--- config.mk ---
export PLATFORM = asap7
export DESIGN_NAME = sys_frame_timing_gen
export DESIGN_NICKNAME = d
export VERILOG_FILES = /design/src/rtl/sys_frame_timing_gen.sv
export SDC_FILE = /design/constraint.sdc
export NUM_CORES = 1
export LEC_CHECK = 0
export ABC_CLOCK_PERIOD_IN_PS = 1150
export BUFFER_PORTS_ARGS = -buffer_cell BUFx2_ASAP7_75t_R
export CORE_MARGIN = 1.2
export CORE_UTILIZATION = 60
export CORNER = WC
export DETAILED_ROUTE_END_ITERATION = 10
export PLACE_DENSITY = 0.88
export SYNTH_ARGS = -nofsm -noshare
export SYNTH_HDL_FRONTEND = slang
export SYNTH_SLANG_ARGS = --single-unit
--- constraint.sdc ---
# times in ps, capacitances in fF
create_clock -name clk -period 1150 [get_ports clk]
set_input_delay 115 -clock clk [delete_from_list [all_inputs] [get_ports clk]]
set_output_delay 115 -clock clk [all_outputs]
set_load 1 [all_outputs]
--- src/rtl/sys_frame_timing_gen.sv ---
// sys_frame_timing_gen
//   Frame timing generator. A free-running frame counter produces the 10 ms and
//   5 ms head pulses, the half-frame indicator, a 10-bit frame number and
//   per-channel offset ticks. The counter is aligned to an external 10 ms
//   reference through a HUNT/CHECK/LOCK/HOLD tracker that counts misaligned and
//   missing reference heads.
//
// Ports
//   clk, rst          system clock, asynchronous active-high reset
//   i_ref_frame_10ms  external 10 ms head (asynchronous level)
//   i_cfg_gap         counter load value applied on reference alignment
//   i_ch_offset       per-channel tick position, channel k at [k*CNT_W +: CNT_W]
//   i_ch_en           per-channel tick enable
//   i_clr_stat        clear the error/miss statistics
//   o_frame_10ms      10 ms head pulse, PULSE_W cycles
//   o_frame_5ms       5 ms head pulse, PULSE_W cycles
//   o_frame_kind      1 = first half-frame, 0 = second half-frame
//   o_sfn             frame number (mod 1024)
//   o_ch_tick         one-cycle channel ticks
//   o_state           tracker state (HUNT=0, CHECK=1, LOCK=2, HOLD=3)
//   o_ref_err_cnt     saturating misaligned-head count
//   o_ref_miss_cnt    saturating missing-head count
module sys_frame_timing_gen #(
    parameter int FRAME_TICKS = 1228800,
    parameter int CNT_W       = 23,
    parameter int N_CH        = 4,
    parameter int LOCK_CNT    = 3,
    parameter int MISS_MAX    = 2,
    parameter int PULSE_W     = 5
) (
    input  logic                  clk,
    input  logic                  rst,
    input  logic                  i_ref_frame_10ms,
    input  logic [CNT_W-1:0]      i_cfg_gap,
    input  logic [N_CH*CNT_W-1:0] i_ch_offset,
    input  logic [N_CH-1:0]       i_ch_en,
    input  logic                  i_clr_stat,
    output logic                  o_frame_10ms,
    output logic                  o_frame_5ms,
    output logic                  o_frame_kind,
    output logic [9:0]            o_sfn,
    output logic [N_CH-1:0]       o_ch_tick,
    output logic [1:0]            o_state,
    output logic [7:0]            o_ref_err_cnt,
    output logic [7:0]            o_ref_miss_cnt
);

    localparam logic [CNT_W-1:0] LP_LAST = CNT_W'(FRAME_TICKS - 1);
    localparam logic [CNT_W-1:0] LP_HALF = CNT_W'(FRAME_TICKS / 2 - 1);
    localparam logic [CNT_W-1:0] LP_ONE  = CNT_W'(1);
    localparam int               PW_W    = $clog2(PULSE_W + 1);
    localparam int               GOOD_W  = $clog2(LOCK_CNT + 1);
    localparam int               MR_W    = $clog2(MISS_MAX + 1);
    localparam logic [PW_W-1:0]  LP_PW   = PW_W'(PULSE_W);
    localparam logic [PW_W-1:0]  PW_ONE  = PW_W'(1);

    typedef enum logic [1:0] {
        ST_HUNT  = 2'd0,
        ST_CHECK = 2'd1,
        ST_LOCK  = 2'd2,
        ST_HOLD  = 2'd3
    } state_t;

    state_t             r_state;
    state_t             w_state_nxt;
    logic               r_sync1;
    logic               r_sync2;
    logic               r_sync3;
    logic               r_ref_p;
    logic [CNT_W-1:0]   r_cnt;
    logic [GOOD_W-1:0]  r_good;
    logic [GOOD_W-1:0]  w_good_nxt;
    logic [MR_W-1:0]    r_miss_run;
    logic [MR_W-1:0]    w_mr_nxt;
    logic [PW_W-1:0]    r_p10_rem;
    logic [PW_W-1:0]    r_p5_rem;
    logic               r_kind;
    logic [9:0]         r_sfn;
    logic [N_CH-1:0]    r_ch_tick;
    logic [7:0]         r_err;
    logic [7:0]         r_miss;

    logic [CNT_W-1:0]   w_exp;
    logic               w_at_exp;
    logic               w_aligned;
    logic               w_misal;
    logic               w_miss;
    logic               w_head;
    logic               w_half;
    logic               w_reload;
    logic               w_err_inc;
    logic               w_miss_inc;
    logic               w_sfn_clr;

    // Reference position: the head must land on the count just before the
    // load value, so a reload is seamless when the reference is aligned.
    assign w_exp     = (i_cfg_gap == '0) ? LP_LAST : (i_cfg_gap - LP_ONE);
    assign w_at_exp  = (r_cnt == w_exp);
    assign w_aligned = r_ref_p & w_at_exp;
    assign w_misal   = r_ref_p & ~w_at_exp;
    assign w_miss    = ~r_ref_p & w_at_exp;
    assign w_head    = (r_cnt == LP_LAST);
    assign w_half    = (r_cnt == LP_HALF);

    // Two-flop synchroniser, then a registered rising-edge strobe.
    always_ff @(posedge clk or posedge rst) begin
        if (rst) begin
            r_sync1 <= 1'b0;
            r_sync2 <= 1'b0;
            r_sync3 <= 1'b0;
            r_ref_p <= 1'b0;
        end else begin
            r_sync1 <= i_ref_frame_10ms;
            r_sync2 <= r_sync1;
            r_sync3 <= r_sync2;
            r_ref_p <= r_sync2 & ~r_sync3;
        end
    end

    // Tracker: state register
    always_ff @(posedge clk or posedge rst) begin
        if (rst) begin
            r_state    <= ST_HUNT;
            r_good     <= '0;
            r_miss_run <= '0;
        end else begin
            r_state    <= w_state_nxt;
            r_good     <= w_good_nxt;
            r_miss_run <= w_mr_nxt;
        end
    end

    // Tracker: next state and actions
    always_comb begin
        w_state_nxt = r_state;
        w_good_nxt  = r_good;
        w_mr_nxt    = r_miss_run;
        w_reload    = 1'b0;
        w_err_inc   = 1'b0;
        w_miss_inc  = 1'b0;
        w_sfn_clr   = 1'b0;
        case (r_state)
            ST_HUNT: begin
                if (r_ref_p) begin
                    w_reload    = 1'b1;
                    w_good_nxt  = GOOD_W'(1);
                    w_mr_nxt    = '0;
                    w_sfn_clr   = 1'b1;
                    w_state_nxt = ST_CHECK;
                end
            end
            ST_CHECK: begin
                if (w_aligned) begin
                    w_good_nxt = r_good + GOOD_W'(1);
                    if (r_good >= GOOD_W'(LOCK_CNT - 1)) begin
                        w_mr_nxt    = '0;
                        w_state_nxt = ST_LOCK;
                    end
                end else if (w_misal) begin
                    w_reload   = 1'b1;
                    w_good_nxt = GOOD_W'(1);
                    w_err_inc  = 1'b1;
                end else if (w_miss) begin
                    w_good_nxt  = '0;
                    w_state_nxt = ST_HUNT;
                end
            end
            ST_LOCK: begin
                if (w_aligned) begin
                    w_mr_nxt = '0;
                end else if (w_misal) begin
                    w_err_inc   = 1'b1;
                    w_state_nxt = ST_HOLD;
                end else if (w_miss) begin
                    w_miss_inc = 1'b1;
                    w_mr_nxt   = r_miss_run + MR_W'(1);
                    if (r_miss_run >= MR_W'(MISS_MAX - 1)) begin
                        w_state_nxt = ST_HOLD;
                    end
                end
            end
            ST_HOLD: begin
                if (w_aligned) begin
                    w_mr_nxt    = '0;
                    w_state_nxt = ST_LOCK;
                end else if (w_misal) begin
                    w_reload    = 1'b1;
                    w_good_nxt  = GOOD_W'(1);
                    w_mr_nxt    = '0;
                    w_err_inc   = 1'b1;
                    w_state_nxt = ST_CHECK;
                end else if (w_miss) begin
                    w_miss_inc = 1'b1;
                end
            end
            default: w_state_nxt = ST_HUNT;
        endcase
    end

    // Tracker: outputs
    always_comb begin
        o_state        = r_state;
        o_frame_10ms   = (r_p10_rem != '0);
        o_frame_5ms    = (r_p5_rem != '0);
        o_frame_kind   = r_kind;
        o_sfn          = r_sfn;
        o_ch_tick      = r_ch_tick;
        o_ref_err_cnt  = r_err;
        o_ref_miss_cnt = r_miss;
    end

    // Frame counter and head decodes. Decodes use the pre-reload count, so a
    // reload landing on the last tick still emits that head.
    always_ff @(posedge clk or posedge rst) begin
        if (rst) begin
            r_cnt     <= '0;
            r_p10_rem <= '0;
            r_p5_rem  <= '0;
            r_kind    <= 1'b0;
            r_sfn     <= '0;
        end else begin
            if (w_reload) begin
                r_cnt <= i_cfg_gap;
            end else if (w_head) begin
                r_cnt <= '0;
            end else begin
                r_cnt <= r_cnt + LP_ONE;
            end

            if (w_head) begin
                r_p10_rem <= LP_PW;
            end else if (r_p10_rem != '0) begin
                r_p10_rem <= r_p10_rem - PW_ONE;
            end

            if (w_head || w_half) begin
                r_p5_rem <= LP_PW;
            end else if (r_p5_rem != '0) begin
                r_p5_rem <= r_p5_rem - PW_ONE;
            end

            if (w_head) begin
                r_kind <= 1'b1;
            end else if (w_half) begin
                r_kind <= 1'b0;
            end

            if (w_sfn_clr) begin
                r_sfn <= '0;
            end else if (w_head) begin
                r_sfn <= r_sfn + 10'd1;
            end
        end
    end

    // Channel ticks: offsets beyond the frame never match the counter.
    always_ff @(posedge clk or posedge rst) begin
        if (rst) begin
            r_ch_tick <= '0;
        end else begin
            for (int unsigned k = 0; k < N_CH; k++) begin
                r_ch_tick[k] <= i_ch_en[k] && (r_cnt == i_ch_offset[k*CNT_W +: CNT_W]);
            end
        end
    end

    // Statistics: clear takes priority over a coincident increment.
    always_ff @(posedge clk or posedge rst) begin
        if (rst) begin
            r_err  <= '0;
            r_miss <= '0;
        end else if (i_clr_stat) begin
            r_err  <= '0;
            r_miss <= '0;
        end else begin
            if (w_err_inc && (r_err != 8'hFF)) begin
                r_err <= r_err + 8'd1;
            end
            if (w_miss_inc && (r_miss != 8'hFF)) begin
                r_miss <= r_miss + 8'd1;
            end
        end
    end

endmodule

* Word level (Yosys, flattened, before mapping)
Index checks and enable logic that the tools add are counted.
Operators by class: $add $sub $neg 9, magnitude comparators 2, eq/ne operators 27, mux-type cells 50, bitwise gates (word level) 7, reduce and logical (&&, ||, !) cells 24
Operators by type and width (number):
- $eq A23 B23 Y1 | 5
- $mux W23 | 3
- $mux W2 | 22
- $mux W8 | 4
- $ne A3 B3 Y1 const B | 8
- $add A23 B1 Y23 const B | 1
- $eq A23 B20 Y1 const B | 1
- $eq A23 B21 Y1 const B | 1
- $logic_not A23 Y1 | 1
- $sub A23 B1 Y23 const B | 1
- $mux W10 | 2
- $add A8 B1 Y8 const B | 2
- $ne A8 B8 Y1 const B | 2
- $pmux W2 S4 | 2
- $mux W3 | 4
- $ne A2 B2 Y1 const B | 6
- $reduce_bool A2 Y1 | 6
- $mux W1 | 11
- $add A10 B1 Y10 const B | 1
- $reduce_bool A3 Y1 | 3
- $reduce_and A8 Y1 | 1
- $logic_and A1 B1 Y1 | 6
- $pmux W2 S3 | 1
- $reduce_and A6 Y1 | 1
- 15 further kinds | 24
Storage, ports and cells: flip-flop bits (word level) 70, input bits 123, output and inout bits 35, logic and storage cells 134

* Depth between registers and ports, before layout
Gate-level depths: netlist of run 1.
depth in word-level cells 11, depth in mapped cells 14, depth with buffers taken out 9

* Worst setup path before layout of run 1
Ideal clock, no wire load.
path type input -> register, from input port i_cfg_gap[4], to register r_err[6], in the netlist o_ref_err_cnt[6], library setup time 36.7 ps, arrival time 780.4 ps, required time 1113.3 ps, setup slack 332.9 ps, stages 14, buffers on the path 5, cell sequence BUFx2 -> OR5x1 -> BUFx3 -> OR4x1 -> BUFx2 -> OR5x1 -> AND3x1 -> OA22x2 -> AND5x1 -> OR4x1 -> BUFx2 -> BUFx3 -> OR4x1 -> OAI21x1
Between the ends: longest elaborated chain between the ends 10, elaborated cells between the ends (all ways) 12, those cells by class add/sub: 1; eq/ne: 1; mux: 4; bitwise: 3; reduce/logical: 3
Ends and longest elaborated chain:
- start: declaration | line 34 | input logic [CNT_W-1:0] i_cfg_gap,
- $sub A23 B1 Y23 / $logic_not A23 Y1 (equally long branches) | line 97 | assign w_exp = (i_cfg_gap == '0) ? LP_LAST : (i_cfg_gap - LP_ONE);
- $mux W23 (*) | line 97
- $eq A23 B23 Y1 (*) | line 98 | assign w_at_exp = (r_cnt == w_exp);
- $not A1 Y1 | line 100 | assign w_misal = r_ref_p & ~w_at_exp;
- $and A1 B1 Y1 | line 100
- $mux W1 | line 159, 171, 186
- $mux W1 (*) | line 169 | if (w_aligned) begin
- $mux W1 (*)
- $logic_and A1 B1 Y1 (*) | line 276 | if (w_err_inc && (r_err != 8'hFF)) begin
- $reduce_bool A2 Y1 (no source line) (*)
- end signal: assignment | line 277 | r_err <= r_err + 8'd1;
- end: declaration | line 80 | logic [7:0] r_err;
Every way passes the cells marked *; elsewhere a longest branch is shown, timed or not. A chain may end at the register's enable or synchronous reset.

* Worst setup path after layout of run 1
from input port i_cfg_gap[0], to register r_cnt[15]
Between the ends: longest elaborated chain between the ends 9, elaborated cells between the ends (all ways) 11, those cells by class add/sub: 1; eq/ne: 1; mux: 5; bitwise: 3; reduce/logical: 1
Ends and longest elaborated chain:
- $sub A23 B1 Y23 / $logic_not A23 Y1 (equally long branches) | line 97
- $mux W23 (*) | line 97
- $eq A23 B23 Y1 (*) | line 98
- $not A1 Y1 | line 100
- $and A1 B1 Y1 | line 100
- $mux W1 | line 159, 186
- $mux W1 (*)
- $pmux W1 S2 (*) | line 142 | case (r_state)
- $mux W23 (*) | line 222 | if (w_reload) begin
- end signal: assignment | line 223 | r_cnt <= i_cfg_gap;
- end signal: assignment | line 227 | r_cnt <= r_cnt + LP_ONE;
- end: declaration | line 70 | logic [CNT_W-1:0] r_cnt;
Marked as above.

==> results of run 1 <==
[through the flow]
stage,setup WS (ps),cell area (um2),power (mW),hold slack [ps],utilization (%)
global route,254.4,102.4,0.1587,9.062,71.87
floorplan,332.9,90.54,0.1066,67.23,-
CTS,278.0,102.4,0.1531,15.36,71.87
global placement,196.2,100.8,0.1162,68.26,70.77
finish,266.8,102.4,0.1540,17.13,71.87
detailed placement,176.3,100.8,0.1177,68.27,70.77
[layout make-up]
cell class	instances	share of cell area (%)
clock buffer	10	0.9687
tap	88	2.507
inverter	73	3.148
sequential	70	25.93
multi-input combinational	462	52.44
timing repair buffer	161	11.47
tie	70	2.991
clock inverter	6	0.5556
[flip-flops by register name (all words and copies together), names as in the netlist]
register and count:
o_ref_err_cnt 8, r_cnt 23, r_sync2 1, r_p5_rem 3, r_sync1 1, o_ref_miss_cnt 8, o_frame_kind 1, r_good 2
r_ref_p 1, r_miss_run 2, o_state 2, o_ch_tick 4, r_sync3 1, r_p10_rem 3, o_sfn 10
[worst paths after layout]
kind | from | to | slack, ps
max in group asynchronous | rst | r_p5_rem[2]$_DFFE_PP0P_ | 896
min in group asynchronous | rst | o_ref_err_cnt[0]$_DFFE_PP0P_ | 64
setup reg to reg | r_cnt[1]$_DFF_PP0_ | o_sfn[9]$_DFFE_PP0P_ | 274
setup / recovery | i_cfg_gap[0] | r_cnt[15]$_DFF_PP0_ | 267
hold reg to reg | r_sync1$_DFF_PP0_ | r_sync2$_DFF_PP0_ | 68
hold / removal | i_ref_frame_10ms | r_sync1$_DFF_PP0_ | 17
[synth_stat cells (2+ instances only)]
cell type,count,area [um2]
AOI22x1_ASAP7_75t_R,5,0.7290
OR5x1_ASAP7_75t_R,14,1.633
BUFx2_ASAP7_75t_R,46,3.353
OA31x2_ASAP7_75t_R,4,0.8748
OR3x1_ASAP7_75t_R,29,2.537
OAI22x1_ASAP7_75t_R,5,0.7290
NOR2x1_ASAP7_75t_R,23,2.012
NAND3x1_ASAP7_75t_R,2,0.3208
AOI21x1_ASAP7_75t_R,7,0.8165
NOR3x1_ASAP7_75t_R,9,1.443
AND4x1_ASAP7_75t_R,15,1.531
AND3x1_ASAP7_75t_R,30,2.624
OR4x1_ASAP7_75t_R,26,2.654
AO21x1_ASAP7_75t_R,47,4.112
OAI21x1_ASAP7_75t_R,29,3.383
XNOR2x2_ASAP7_75t_R,51,8.179
OA22x2_ASAP7_75t_R,5,0.7290
BUFx6f_ASAP7_75t_R,3,0.4374
AO22x1_ASAP7_75t_R,4,0.5249
AO221x1_ASAP7_75t_R,9,1.312
OA21x2_ASAP7_75t_R,16,1.633
AND2x2_ASAP7_75t_R,20,1.750
AND5x1_ASAP7_75t_R,9,1.050
NAND2x1_ASAP7_75t_R,22,1.925
XOR2x2_ASAP7_75t_R,39,6.255
AO31x2_ASAP7_75t_R,2,0.4666
OR2x2_ASAP7_75t_R,19,1.662
INVx1_ASAP7_75t_R,73,3.193
BUFx3_ASAP7_75t_R,2,0.1750
OA211x2_ASAP7_75t_R,14,1.633
DFFASRHQNx1_ASAP7_75t_R,70,26.54
[routing by layer]
metal	GRT usage [%]	vias up	part of all wire, %
M5	6.120	0	7.9
M4	3.457	133	13
M6	0	0	0
M7	0	-	0
M2	25.82	3689	32
M3	23.31	650	47
M1	-	2596	-
[critical path: stages]
cell and delay [ps]:
BUFx2_ASAP7_75t_R 38, OR5x1_ASAP7_75t_R 131, OR4x1_ASAP7_75t_R 109, OR4x1_ASAP7_75t_R 77
AO221x1_ASAP7_75t_R 50, AOI221x1_ASAP7_75t_R 37, AND5x1_ASAP7_75t_R 129, AO21x1_ASAP7_75t_R 150
AND4x1_ASAP7_75t_R 80, AO21x1_ASAP7_75t_R 27
[cells by family (layout without fill, tap and decap cells)]
| kind of cell | count (synthesis) | count (layout) | share of synthesized area, % |
|---|---|---|---|
| flip-flops | 70 | 70 | 30.32 |
| AND/OR/NAND/NOR | 219 | 219 | 24.32 |
| XOR/XNOR | 91 | 91 | 16.69 |
| other | 1 | 70 | 0.04998 |
| adder cells (fa/ha/maj) | 1 | 1 | 0.1499 |
| buffers and inverters | 125 | 250 | 8.313 |
| AO/OA/AOI/OAI | 151 | 151 | 20.16 |
[cell usage in the layout (no fill, tap or decap), types with 2 or more instances in the layout]
| master | netlist | layout |
|---|---|---|
| INVx4_ASAP7_75t_R | 0 | 3 |
| OAI22x1_ASAP7_75t_R | 5 | 5 |
| OR3x1_ASAP7_75t_R | 29 | 29 |
| AO221x1_ASAP7_75t_R | 9 | 9 |
| NAND3x1_ASAP7_75t_R | 2 | 2 |
| AND2x2_ASAP7_75t_R | 20 | 20 |
| AO31x2_ASAP7_75t_R | 2 | 2 |
| BUFx2_ASAP7_75t_R | 46 | 162 |
| AO22x1_ASAP7_75t_R | 4 | 4 |
| OAI21x1_ASAP7_75t_R | 29 | 29 |
| XNOR2x2_ASAP7_75t_R | 51 | 51 |
| OA31x2_ASAP7_75t_R | 4 | 4 |
| DFFASRHQNx1_ASAP7_75t_R | 70 | 70 |
| OA211x2_ASAP7_75t_R | 14 | 14 |
| INVx1_ASAP7_75t_R | 73 | 72 |
| AO21x1_ASAP7_75t_R | 47 | 47 |
| AOI21x1_ASAP7_75t_R | 7 | 7 |
| AOI22x1_ASAP7_75t_R | 5 | 5 |
| OR5x1_ASAP7_75t_R | 14 | 14 |
| NOR2x1_ASAP7_75t_R | 23 | 23 |
| XOR2x2_ASAP7_75t_R | 39 | 39 |
| TIEHIx1_ASAP7_75t_R | 1 | 70 |
| NOR3x1_ASAP7_75t_R | 9 | 9 |
| AND4x1_ASAP7_75t_R | 15 | 15 |
| AND3x1_ASAP7_75t_R | 30 | 30 |
| INVx3_ASAP7_75t_R | 0 | 2 |
| OA21x2_ASAP7_75t_R | 16 | 16 |
| OR2x2_ASAP7_75t_R | 19 | 19 |
| INVx6_ASAP7_75t_R | 0 | 2 |
| AND5x1_ASAP7_75t_R | 9 | 9 |
| BUFx4_ASAP7_75t_R | 0 | 9 |
| OA22x2_ASAP7_75t_R | 5 | 5 |
| OR4x1_ASAP7_75t_R | 26 | 26 |
| NAND2x1_ASAP7_75t_R | 22 | 22 |
[power by group]
group          leakage [nW]  internal, mW  switching, mW
Combinational           869        0.0389         0.0236
Clock                  25.3        0.0141         0.0221
Sequential              144        0.0415         0.0127
==> results.json, run 1 <==
{
  "leakage_nw": 1038,
  "route.m3.wl_um": 966,
  "core_area_um2": 142.4,
  "route.detailed.wl_per_inst_um": 2.209,
  "postSynthRegisterBits": 70,
  "sequential_area_share_after_synthesis_pct": 30.32,
  "grt_first_pass_wirelength_um": 3223,
  "die_area_um2": 209.6,
  "yosys_most_used_dff": "DFFASRHQNx1_ASAP7_75t_R",
  "ioPinCount": 158,
  "worst-slew-pin-transition_ps": 240.2,
  "hpwlAfterDp_um": 1671,
  "finalWirelength_um": 2076,
  "cts_num_sinks": 70,
  "routedLengthm2_um": 672,
  "timing.critical_path.from_type": "primary input",
  "status": "completed",
  "cts_tree": "done",
  "worst_hold_path_type": "in2reg",
  "cts_inserted_buffers": 9,
  "dp.cells": 924,
  "ys_types": 40,
  "timing.final.hold_violations": 0,
  "rsz0062_at_grt": "false",
  "critPathMaxFanout": 23,
  "later_pin_clock_latency_in_the_skew_report_ps": 95,
  "critPathRequiredTime_ps": 1216,
  "finish.net_count": 970,
  "h_tree_lvls": 3,
  "tns_ps": 0,
  "cts.reportedPaths.clkPinSlew_ps": 35,
  "postSynth.asyncResetShare_pct": 100.0,
  "netlist_instances": 658,
  "max_cap_viol_count": 0,
  "fin_crit_sh_pct": 76.80,
  "post_drt_via_cell_ratio": 7.519,
  "timing.critical_path.to_type": "flop",
  "hold_path_depth": 1,
  "antenna_diodes": 0,
  "max_freq_mhz": 1132,
  "die_height_um": 14.48,
  "grt-ovfl-total": 0,
  "post_cts_resized": 0,
  "post-route-min-period_ps": 883.2,
  "multiInputGateArea_um2": 53.67,
  "synth_area_um2": 87.52,
  "die_w_um": 14.48,
  "cellPowerDensity_nw_per_um2": 1504,
  "n_fill_cell": 715,
  "route.detailed.drc": 0,
  "path_class": "in2reg",
  "dr_wl_m4_um": 272,
  "r2r.worst_path.cells": 9,
  "buffer_ports.inserted": 157,
  "start_util_pct": 61.46,
  "placement_rows": 44,
  "clockRootBuffer": "BUFx4_ASAP7_75t_R",
  "drt_pre_antenna_iters": 4,
  "slew_viol_final": 0,
  "pin_count_of_the_biggest_net_entering_global_routing": 48,
  "slew_headroom_pct": 24.95,
  "setup-violations-final": 0,
  "detail-route-antenna-nets": 0,
  "via_count": 7068,
  "drive_gt1_share_pct": 41.31,
  "final-instance-count-excl-fill": 940,
  "footprint_of_the_flip_flops_and_latches_um2": 26.54,
  "setup_buffers_after_cts": 0,
  "cts.hold.buffers_added": 0,
  "yosys_warnings": 1,
  "finalWeightedCongestion": 0.6199,
  "clock-skew-final_ps": 7.014,
  "syn2layout_area_growth_pct": 16.94,
  "ctsLongestPathBuffers": 2,
  "detail_route.iter0.violations": 166,
  "vdd_ir_drop_max_mv": 0.6405,
  "grt_pass1_vias": 6684,
  "avgSynthCellArea_um2": 0.1330,
  "critical_path_arrival_ps": 949,
  "global_route.usage.total_pct": 11.95
}
(Power assumes the default switching activity.)
==> run 2, diff against run 1 <==
==> config.mk (replaced) <==
export PLATFORM = asap7
export DESIGN_NAME = sys_frame_timing_gen
export DESIGN_NICKNAME = d
export VERILOG_FILES = /design/src/rtl/sys_frame_timing_gen.sv
export SDC_FILE = /design/constraint.sdc
export NUM_CORES = 1
export LEC_CHECK = 0
export ABC_AREA = 1
export ABC_CLOCK_PERIOD_IN_PS = 870
export BUFFER_PORTS_ARGS = -buffer_cell BUFx2_ASAP7_75t_R
export CORE_MARGIN = 1.2
export CORE_UTILIZATION = 58
export CORNER = WC
export DETAILED_ROUTE_END_ITERATION = 10
export PLACE_DENSITY = 0.84
export SYNTH_ARGS = -nofsm -noshare
export SYNTH_HDL_FRONTEND = slang
export SYNTH_SLANG_ARGS = --single-unit
==> constraint.sdc (replaced) <==
# times in ps, capacitances in fF
create_clock -name clk -period 870 [get_ports clk]
set_input_delay 87 -clock clk [delete_from_list [all_inputs] [get_ports clk]]
set_output_delay 87 -clock clk [all_outputs]
set_load 1 [all_outputs]
==> results.json, run 2 <==
{
  "cts_inserted_buffers": 9,
  "synth.most_common_cell": "INVx1_ASAP7_75t_R",
  "finish.utilization_pct": 69.31,
  "ioPinCount": 158,
  "r2r.worst_path.cells": 15,
  "fin_ws_ps": 139.5,
  "detail_route.iter0.violations": 233,
  "cts_num_sinks": 70,
  "antenna_diodes": 0,
  "worst_path_top_cell_family_by_delay": "simple AND/OR/NAND/NOR gates",
  "worstPathCellList": "INVx1 > NAND2x1 > NOR2x1 > NAND2x1 > NOR2x1 > NAND2x1 > NOR2x1 > AND2x2 > NAND2x1 > NOR2x1 > NAND2x1 > NOR2x1 > AND2x2 > OA21x2 > AO21x1",
  "critical_path_arrival_ps": 820,
  "max_cap_viol_count": 0,
  "leakage_nw": 1189,
  "timing.critical_path.from_type": "flop",
  "critPathRequiredTime_ps": 959,
  "detail-route-antenna-nets": 0,
  "die_area_um2": 252.2,
  "synth_area_um2": 105.4,
  "grt-ovfl-total": 0,
  "path_class": "reg2reg",
  "pin_count_of_the_biggest_net_entering_global_routing": 48,
  "worst_path_max_delay_cell": "DFFASRHQNx1_ASAP7_75t_R",
  "setup_buffers_after_cts": 0,
  "yosys_most_used_dff": "DFFASRHQNx1_ASAP7_75t_R",
  "synth.area.top_cells": "DFFASRHQNx1_ASAP7_75t_R (25%), XOR2x2_ASAP7_75t_R (8.2%), NOR2x1_ASAP7_75t_R (7.8%)",
  "post-layout-total-power_mw": 0.4291,
  "worst-slew-pin-transition_ps": 234.5,
  "route.detailed.drc": 0,
  "clock_power_share_pct": 12.6,
  "synth-compound-area-share_pct": 23.87,
  "p_comb_share_pct": 62.7,
  "vdd_ir_drop_max_mv": 1.184,
  "placement_rows": 49,
  "tns_ps": 0,
  "core_area_um2": 177.2,
  "fin_crit_sh_pct": 83.97,
  "most_frequent_cells_after_synthesis": "INVx1_ASAP7_75t_R (156), NOR2x1_ASAP7_75t_R (94), NAND2x1_ASAP7_75t_R (92), DFFASRHQNx1_ASAP7_75t_R (70), XOR2x2_ASAP7_75t_R (54)",
  "r2r_slack_ps": 139,
  "critPathMaxFanout": 6,
  "later_pin_clock_latency_in_the_skew_report_ps": 95,
  "route.detailed.wl_per_inst_um": 2.159,
  "finish.net_count": 1215,
  "timing.critical_path.to_type": "flop",
  "slew_headroom_pct": 26.72,
  "start_util_pct": 59.50,
  "cts.reportedPaths.clkPinSlew_ps": 39,
  "cts_tree": "done",
  "post_cts_resized": 0,
  "yosys_warnings": 1,
  "postSynth.asyncResetShare_pct": 100.0,
  "status": "completed",
  "timing.final.hold_violations": 0,
  "buffer_ports.inserted": 157,
  "worst_setup_ep": "r_cnt[20]$_DFF_PP0_",
  "finalWirelength_um": 2580,
  "worst_hold_path_type": "in2reg",
  "synth_simple_gate_area_share_pct": 31.16,
  "h_tree_lvls": 3,
  "cts.hold.buffers_added": 1,
  "layout_common_cells": "BUFx2_ASAP7_75t_R (174), INVx1_ASAP7_75t_R (155), NOR2x1_ASAP7_75t_R (94), NAND2x1_ASAP7_75t_R (92)",
  "regToRegStartpoint": "r_cnt[3]$_DFF_PP0_",
  "die_height_um": 15.88,
  "synth-adder-area-share_pct": 0,
  "post_drt_via_cell_ratio": 7.317,
  "hpwlAfterDp_um": 2117,
  "grt_first_pass_wirelength_um": 3929,
  "clockRootBuffer": "BUFx4_ASAP7_75t_R",
  "avgSynthCellArea_um2": 0.1204,
  "via_count": 8744,
  "rsz0062_at_grt": "false",
  "post-synth-top-area-cell": "DFFASRHQNx1_ASAP7_75t_R",
  "layout.cells.most_common": "BUFx2_ASAP7_75t_R",
  "clock-skew-final_ps": 7.657,
  "internal-power_mw": 0.2303,
  "ctsLongestPathBuffers": 2,
  "finalWeightedCongestion": 0.6374,
  "syn2layout_area_growth_pct": 16.48,
  "worstSetupStartpoint": "r_cnt[3]$_DFF_PP0_",
  "crit_cells": 15,
  "r2r_end": "r_cnt[20]$_DFF_PP0_",
  "drt_pre_antenna_iters": 4,
  "sequential_area_share_after_synthesis_pct": 25.17,
  "place_ws_ps": 95.91,
  "slew_viol_final": 0,
  "drive_gt1_share_pct": 31.27,
  "register_bank_with_the_most_flops": "r_cnt",
  "postSynthRegisterBits": 70,
  "critical_path.max_stage_delay_ps": 128,
  "largest_reg_flops": 23,
  "setup-violations-final": 0,
  "switchingPower_mw": 0.1976,
  "global_route.usage.total_pct": 12.32,
  "yosys_top_cell_area_share_pct": 25.17,
  "ys_types": 38,
  "grt_pass1_vias": 8003,
  "synth_xor_area_share_pct": 10.19,
  "crit_buf_inv": 1,
  "cellPowerDensity_nw_per_um2": 3494,
  "max_freq_mhz": 1369,
  "netlist_instances": 876,
  "die_w_um": 15.88,
  "p_sw_share_pct": 46.04,
  "post-route-min-period_ps": 730.5,
  "power.sequential.fraction_pct": 24.7,
  "synth_comb_area_leader": "simple AND/OR/NAND/NOR gates",
  "n_fill_cell": 1017
}
==> run 2: changes by cell type after synthesis, moves of 17 or more <==
cell / delta
NOR2x1_ASAP7_75t_R: +71
OR4x1_ASAP7_75t_R: -21
OR3x1_ASAP7_75t_R: -20
XNOR2x2_ASAP7_75t_R: -38
INVx1_ASAP7_75t_R: +83
NAND2x1_ASAP7_75t_R: +70
AOI21x1_ASAP7_75t_R: +20
AO221x1_ASAP7_75t_R: +17
==> run 2: layer usage <==
layer | share of wire (%) | GRT usage, % | wire length (um) | vias up
M2 | 34 | 29.71 | 887 | 4553
M4 | 14 | 2.319 | 358 | 149
M7 | 0.12 | 0.1374 | 3 | -
M3 | 44 | 23.06 | 1138 | 767
M1 | - | - | - | 3271
M5 | 7.4 | 5.258 | 190 | 2
M6 | 0.039 | 0.05058 | 1 | 2
==> run 2: logic make-up (layout without fill, tap and decap cells) <==
logic type,Yosys count,in the layout
flops,70,70
xor+xnor,67,67
compound gates,210,210
simple gates,331,331
other cells,1,70
buf+inv,197,349
==> run 2: cell type report <==
type	count	area (um2)	area share, %
multi-input cells	608	68.76	55.99
flip-flops and latches	70	26.54	21.61
repair buffers	175	12.83	10.45
inverters	158	6.969	5.675
tie cells	70	3.062	2.493
well taps	98	2.858	2.327
clock buffers	11	1.298	1.057
clock inverters	5	0.4957	0.4037
==> run 2: how the worst min path moves through the flow <==
| stage | start | endpoint | slack, ps | cells past startpoint |
|---|---|---|---|---|
| after global routing | i_ref_frame_10ms | r_sync1$_DFF_PP0_ | 10 | 2 |
| final | i_ref_frame_10ms | r_sync1$_DFF_PP0_ | 14 | 2 |
| after detailed placement | r_sync1$_DFF_PP0_ | r_sync2$_DFF_PP0_ | 69 | 1 |
| after CTS | i_ref_frame_10ms | r_sync1$_DFF_PP0_ | 13 | 2 |
| after floorplan | r_sync1$_DFF_PP0_ | r_sync2$_DFF_PP0_ | 67 | 1 |
| after global placement | r_sync1$_DFF_PP0_ | r_sync2$_DFF_PP0_ | 69 | 1 |
==> run 2: power groups by stage <==
stage               Combinational [mW]  Clock (mW)  Sequential [mW]
detailed placement               0.265           0            0.107
finish                           0.269      0.0541            0.106
CTS                              0.266      0.0546            0.105
global route                     0.279      0.0570            0.107
floorplan                        0.245           0           0.0861
global placement                 0.263           0            0.106
==> run 2: per-stage QoR <==
step / cells / instance area, um2 / hold slack [ps]
floorplan: 945 / 108.4 / 67.23
global placement: 1178 / 120.9 / 69.31
detailed placement: 1178 / 120.9 / 68.94
CTS: 1195 / 122.8 / 12.64
global route: 1195 / 122.8 / 9.532
finish: 1195 / 122.8 / 14.15
==> run 2: worst reg2reg max path: stages (launching register included) <==
cell and delay [ps]:
DFFASRHQNx1_ASAP7_75t_R 128, INVx1_ASAP7_75t_R 54, NAND2x1_ASAP7_75t_R 42, NOR2x1_ASAP7_75t_R 32, NAND2x1_ASAP7_75t_R 32, NOR2x1_ASAP7_75t_R 31
NAND2x1_ASAP7_75t_R 43, NOR2x1_ASAP7_75t_R 34, AND2x2_ASAP7_75t_R 52, NAND2x1_ASAP7_75t_R 40, NOR2x1_ASAP7_75t_R 35, NAND2x1_ASAP7_75t_R 50
NOR2x1_ASAP7_75t_R 43, AND2x2_ASAP7_75t_R 40, OA21x2_ASAP7_75t_R 36, AO21x1_ASAP7_75t_R 31
==> run 3, diff against run 2 <==
==> config.mk (replaced) <==
export PLATFORM = asap7
export DESIGN_NAME = sys_frame_timing_gen
export DESIGN_NICKNAME = d
export VERILOG_FILES = /design/src/rtl/sys_frame_timing_gen.sv
export SDC_FILE = /design/constraint.sdc
export NUM_CORES = 1
export LEC_CHECK = 0
export ABC_AREA = 0
export ABC_CLOCK_PERIOD_IN_PS = 620
export BUFFER_PORTS_ARGS = -buffer_cell BUFx2_ASAP7_75t_R
export CORE_MARGIN = 1.2
export CORE_UTILIZATION = 51
export CORNER = WC
export DETAILED_ROUTE_END_ITERATION = 10
export PLACE_DENSITY = 0.8
export SYNTH_ARGS = -nofsm -noshare
export SYNTH_HDL_FRONTEND = slang
export SYNTH_SLANG_ARGS = --single-unit
==> constraint.sdc (replaced) <==
# times in ps, capacitances in fF
create_clock -name clk -period 620 [get_ports clk]
set_input_delay 62 -clock clk [delete_from_list [all_inputs] [get_ports clk]]
set_output_delay 62 -clock clk [all_outputs]
set_load 1 [all_outputs]
==> results.json, run 3 (synthesized netlist as in run 1, its figures left out) <==
{
  "detail-route-antenna-nets": 0,
  "grt_first_pass_wirelength_um": 3312,
  "dp.cells": 1009,
  "worst_hold_slack_ps": 9.648,
  "grt_pass1_vias": 6710,
  "cellPowerDensity_nw_per_um2": 2723,
  "layout.cells.most_common": "BUFx2_ASAP7_75t_R",
  "path_class": "reg2reg",
  "worstPathCellList": "BUFx2 > XOR2x2 > AO21x1 > AND3x1 > AND5x1 > AND5x2 > BUFx3 > AND3x1 > AND4x1 > AO21x1",
  "post-route-min-period_ps": 634.9,
  "later_pin_clock_latency_in_the_skew_report_ps": 94,
  "clockRootBuffer": "BUFx4_ASAP7_75t_R",
  "ioPinCount": 158,
  "leakage_nw": 1152,
  "cts_tree": "done",
  "cts_inserted_buffers": 9,
  "hpwlAfterDp_um": 1745,
  "clock-skew-final_ps": 7.116,
  "route.detailed.drc": 0,
  "final-instance-count-excl-fill": 1029,
  "syn2layout_area_growth_pct": 25.35,
  "slew_headroom_pct": 26.05,
  "die_area_um2": 240.3,
  "global_route.usage.total_pct": 10.57,
  "finish.net_count": 1053,
  "ctsLongestPathBuffers": 2,
  "worst-slew-pin-transition_ps": 236.7,
  "violations": "setup timing",
  "die_w_um": 15.50,
  "slew_viol_final": 0,
  "drive_gt1_share_pct": 46.63,
  "fin_ws_ps": -14.85,
  "routedLengthm2_um": 784,
  "cts_num_sinks": 70,
  "antenna_diodes": 0,
  "timing.final.hold_violations": 0,
  "setup_buffers_after_cts": 0,
  "drt_pre_antenna_iters": 4,
  "placement_rows": 47,
  "route.detailed.wl_per_inst_um": 2.061,
  "worst_hold_path_type": "in2reg",
  "largest_reg_flops": 23,
  "placed_cell_area_um2": 107.2,
  "finalWeightedCongestion": 0.5963,
  "critical_path.max_stage_delay_ps": 99,
  "design_area_um2": 109.7,
  "timing.critical_path.to_type": "flop",
  "critPathRequiredTime_ps": 687,
  "register_bank_with_the_most_flops": "r_cnt",
  "rsz0062_at_grt": "true",
  "finalWirelength_um": 2121,
  "grt-ovfl-total": 0,
  "setup-violations-final": 18,
  "start_util_pct": 53.00,
  "detail_route.iter0.violations": 188,
  "post_drt_via_cell_ratio": 7.177,
  "max_freq_mhz": 1575,
  "fin_crit_sh_pct": 102.4,
  "via_count": 7385,
  "critPathMaxFanout": 9,
  "status": "finished with violations",
  "die_height_um": 15.50,
  "vdd_ir_drop_max_mv": 1.127,
  "post-layout-total-power_mw": 0.2988,
  "route.m3.wl_um": 935,
  "layout_common_cells": "BUFx2_ASAP7_75t_R (229), INVx1_ASAP7_75t_R (72), DFFASRHQNx1_ASAP7_75t_R (70), TIEHIx1_ASAP7_75t_R (70), XNOR2x2_ASAP7_75t_R (51)",
  "core_area_um2": 165.1,
  "timing.critical_path.from_type": "flop",
  "critical_path_arrival_ps": 702,
  "dr_wl_m4_um": 277,
  "cts.reportedPaths.clkPinSlew_ps": 40,
  "buffer_ports.inserted": 157,
  "n_fill_cell": 894,
  "h_tree_lvls": 3,
  "worst_path_max_delay_cell": "DFFASRHQNx1_ASAP7_75t_R",
  "tns_ps": -108.7,
  "max_cap_viol_count": 0,
  "pin_count_of_the_biggest_net_entering_global_routing": 51
}
run 3: changes by cell type in the layout (fill, tap and decap cells not counted), moves of 15 or more:
| cell | delta |
|---|---|
| AOI21x1_ASAP7_75t_R | -20 |
| NOR2x1_ASAP7_75t_R | -71 |
| INVx1_ASAP7_75t_R | -83 |
| AO221x1_ASAP7_75t_R | -17 |
| XNOR2x2_ASAP7_75t_R | +38 |
| OAI22x1_ASAP7_75t_R | -15 |
| OR4x1_ASAP7_75t_R | +21 |
| NAND3x1_ASAP7_75t_R | -15 |
| XOR2x2_ASAP7_75t_R | -15 |
| AO22x1_ASAP7_75t_R | -15 |
| OR3x1_ASAP7_75t_R | +20 |
| NAND2x1_ASAP7_75t_R | -70 |
| BUFx2_ASAP7_75t_R | +55 |
run 3: final timing paths:
path                            slack, ps                      endpoint               start  cells after the start
worst min-delay path                   10        o_ch_tick[3]$_DFF_PP0_     i_ch_offset[91]                      3
max in group asynchronous             430           r_cnt[20]$_DFF_PP0_                 rst                      3
worst min register to register         68             r_sync2$_DFF_PP0_   r_sync1$_DFF_PP0_                      1
worst max-delay path                  -15         r_good[1]$_DFFE_PP0P_  r_cnt[1]$_DFF_PP0_                     10
min in group asynchronous              13  o_ref_err_cnt[0]$_DFFE_PP0P_                 rst                      2
worst max register to register        -15         r_good[1]$_DFFE_PP0P_  r_cnt[1]$_DFF_PP0_                     10
run 3: critical path, delay by kind of cell, from the launching register on:
| kind | cells | cell delay [ps] |
|---|---|---|
| buf+inv | 2 | 110 |
| compound gates | 2 | 54 |
| simple gates | 5 | 278 |
| xor+xnor | 1 | 64 |
| flops | 1 | 99 |
run 3: where the power goes:
group / internal, mW / switching [mW] / leakage [nW] / total [mW]
combinational: 0.0788 / 0.0641 / 979 / 0.144
clock: 0.0271 / 0.0458 / 28.7 / 0.0730
sequential: 0.0767 / 0.00506 / 144 / 0.0819
total: 0.183 / 0.115 / 1150 / 0.299
run 3: cell type report:
class	instances	area, um2	area share (%)
Tap cell	94	2.741	2.498
Tie cell	70	3.062	2.791
Clock inverter	7	1.210	1.103
Inverter	73	3.222	2.937
Clock buffer	9	0.9185	0.8372
Timing Repair Buffer	244	18.18	16.57
Sequential cell	70	26.54	24.19
Multi-Input combinational cell	462	53.84	49.08
run 3: what timing repair did:
action,CTS,global route
gates resized for setup,1,3
pin swaps,2,2
hold buffers,4,0
endpoints found under the setup margin,18,33
hold endpoints to repair,6,0
run 3: metal layers:
| layer | share of wire (%) | global-route usage, % | up-vias |
|---|---|---|---|
| M1 | - | - | 2763 |
| M2 | 37 | 26.10 | 3920 |
| M3 | 44 | 19.34 | 592 |
| M4 | 13 | 2.296 | 106 |
| M5 | 5.7 | 4.139 | 4 |
| M6 | 0.094 | 0 | 0 |
| M7 | 0 | 0 | - |
run 3: through the flow:
step | setup WS [ps] | util, %
floorplan | -143.2 | -
CTS | -11.81 | 66.41
global route | -27.65 | 66.43
global placement | -76.98 | 64.93
finish | -14.85 | 66.43
detailed placement | -84.65 | 64.93
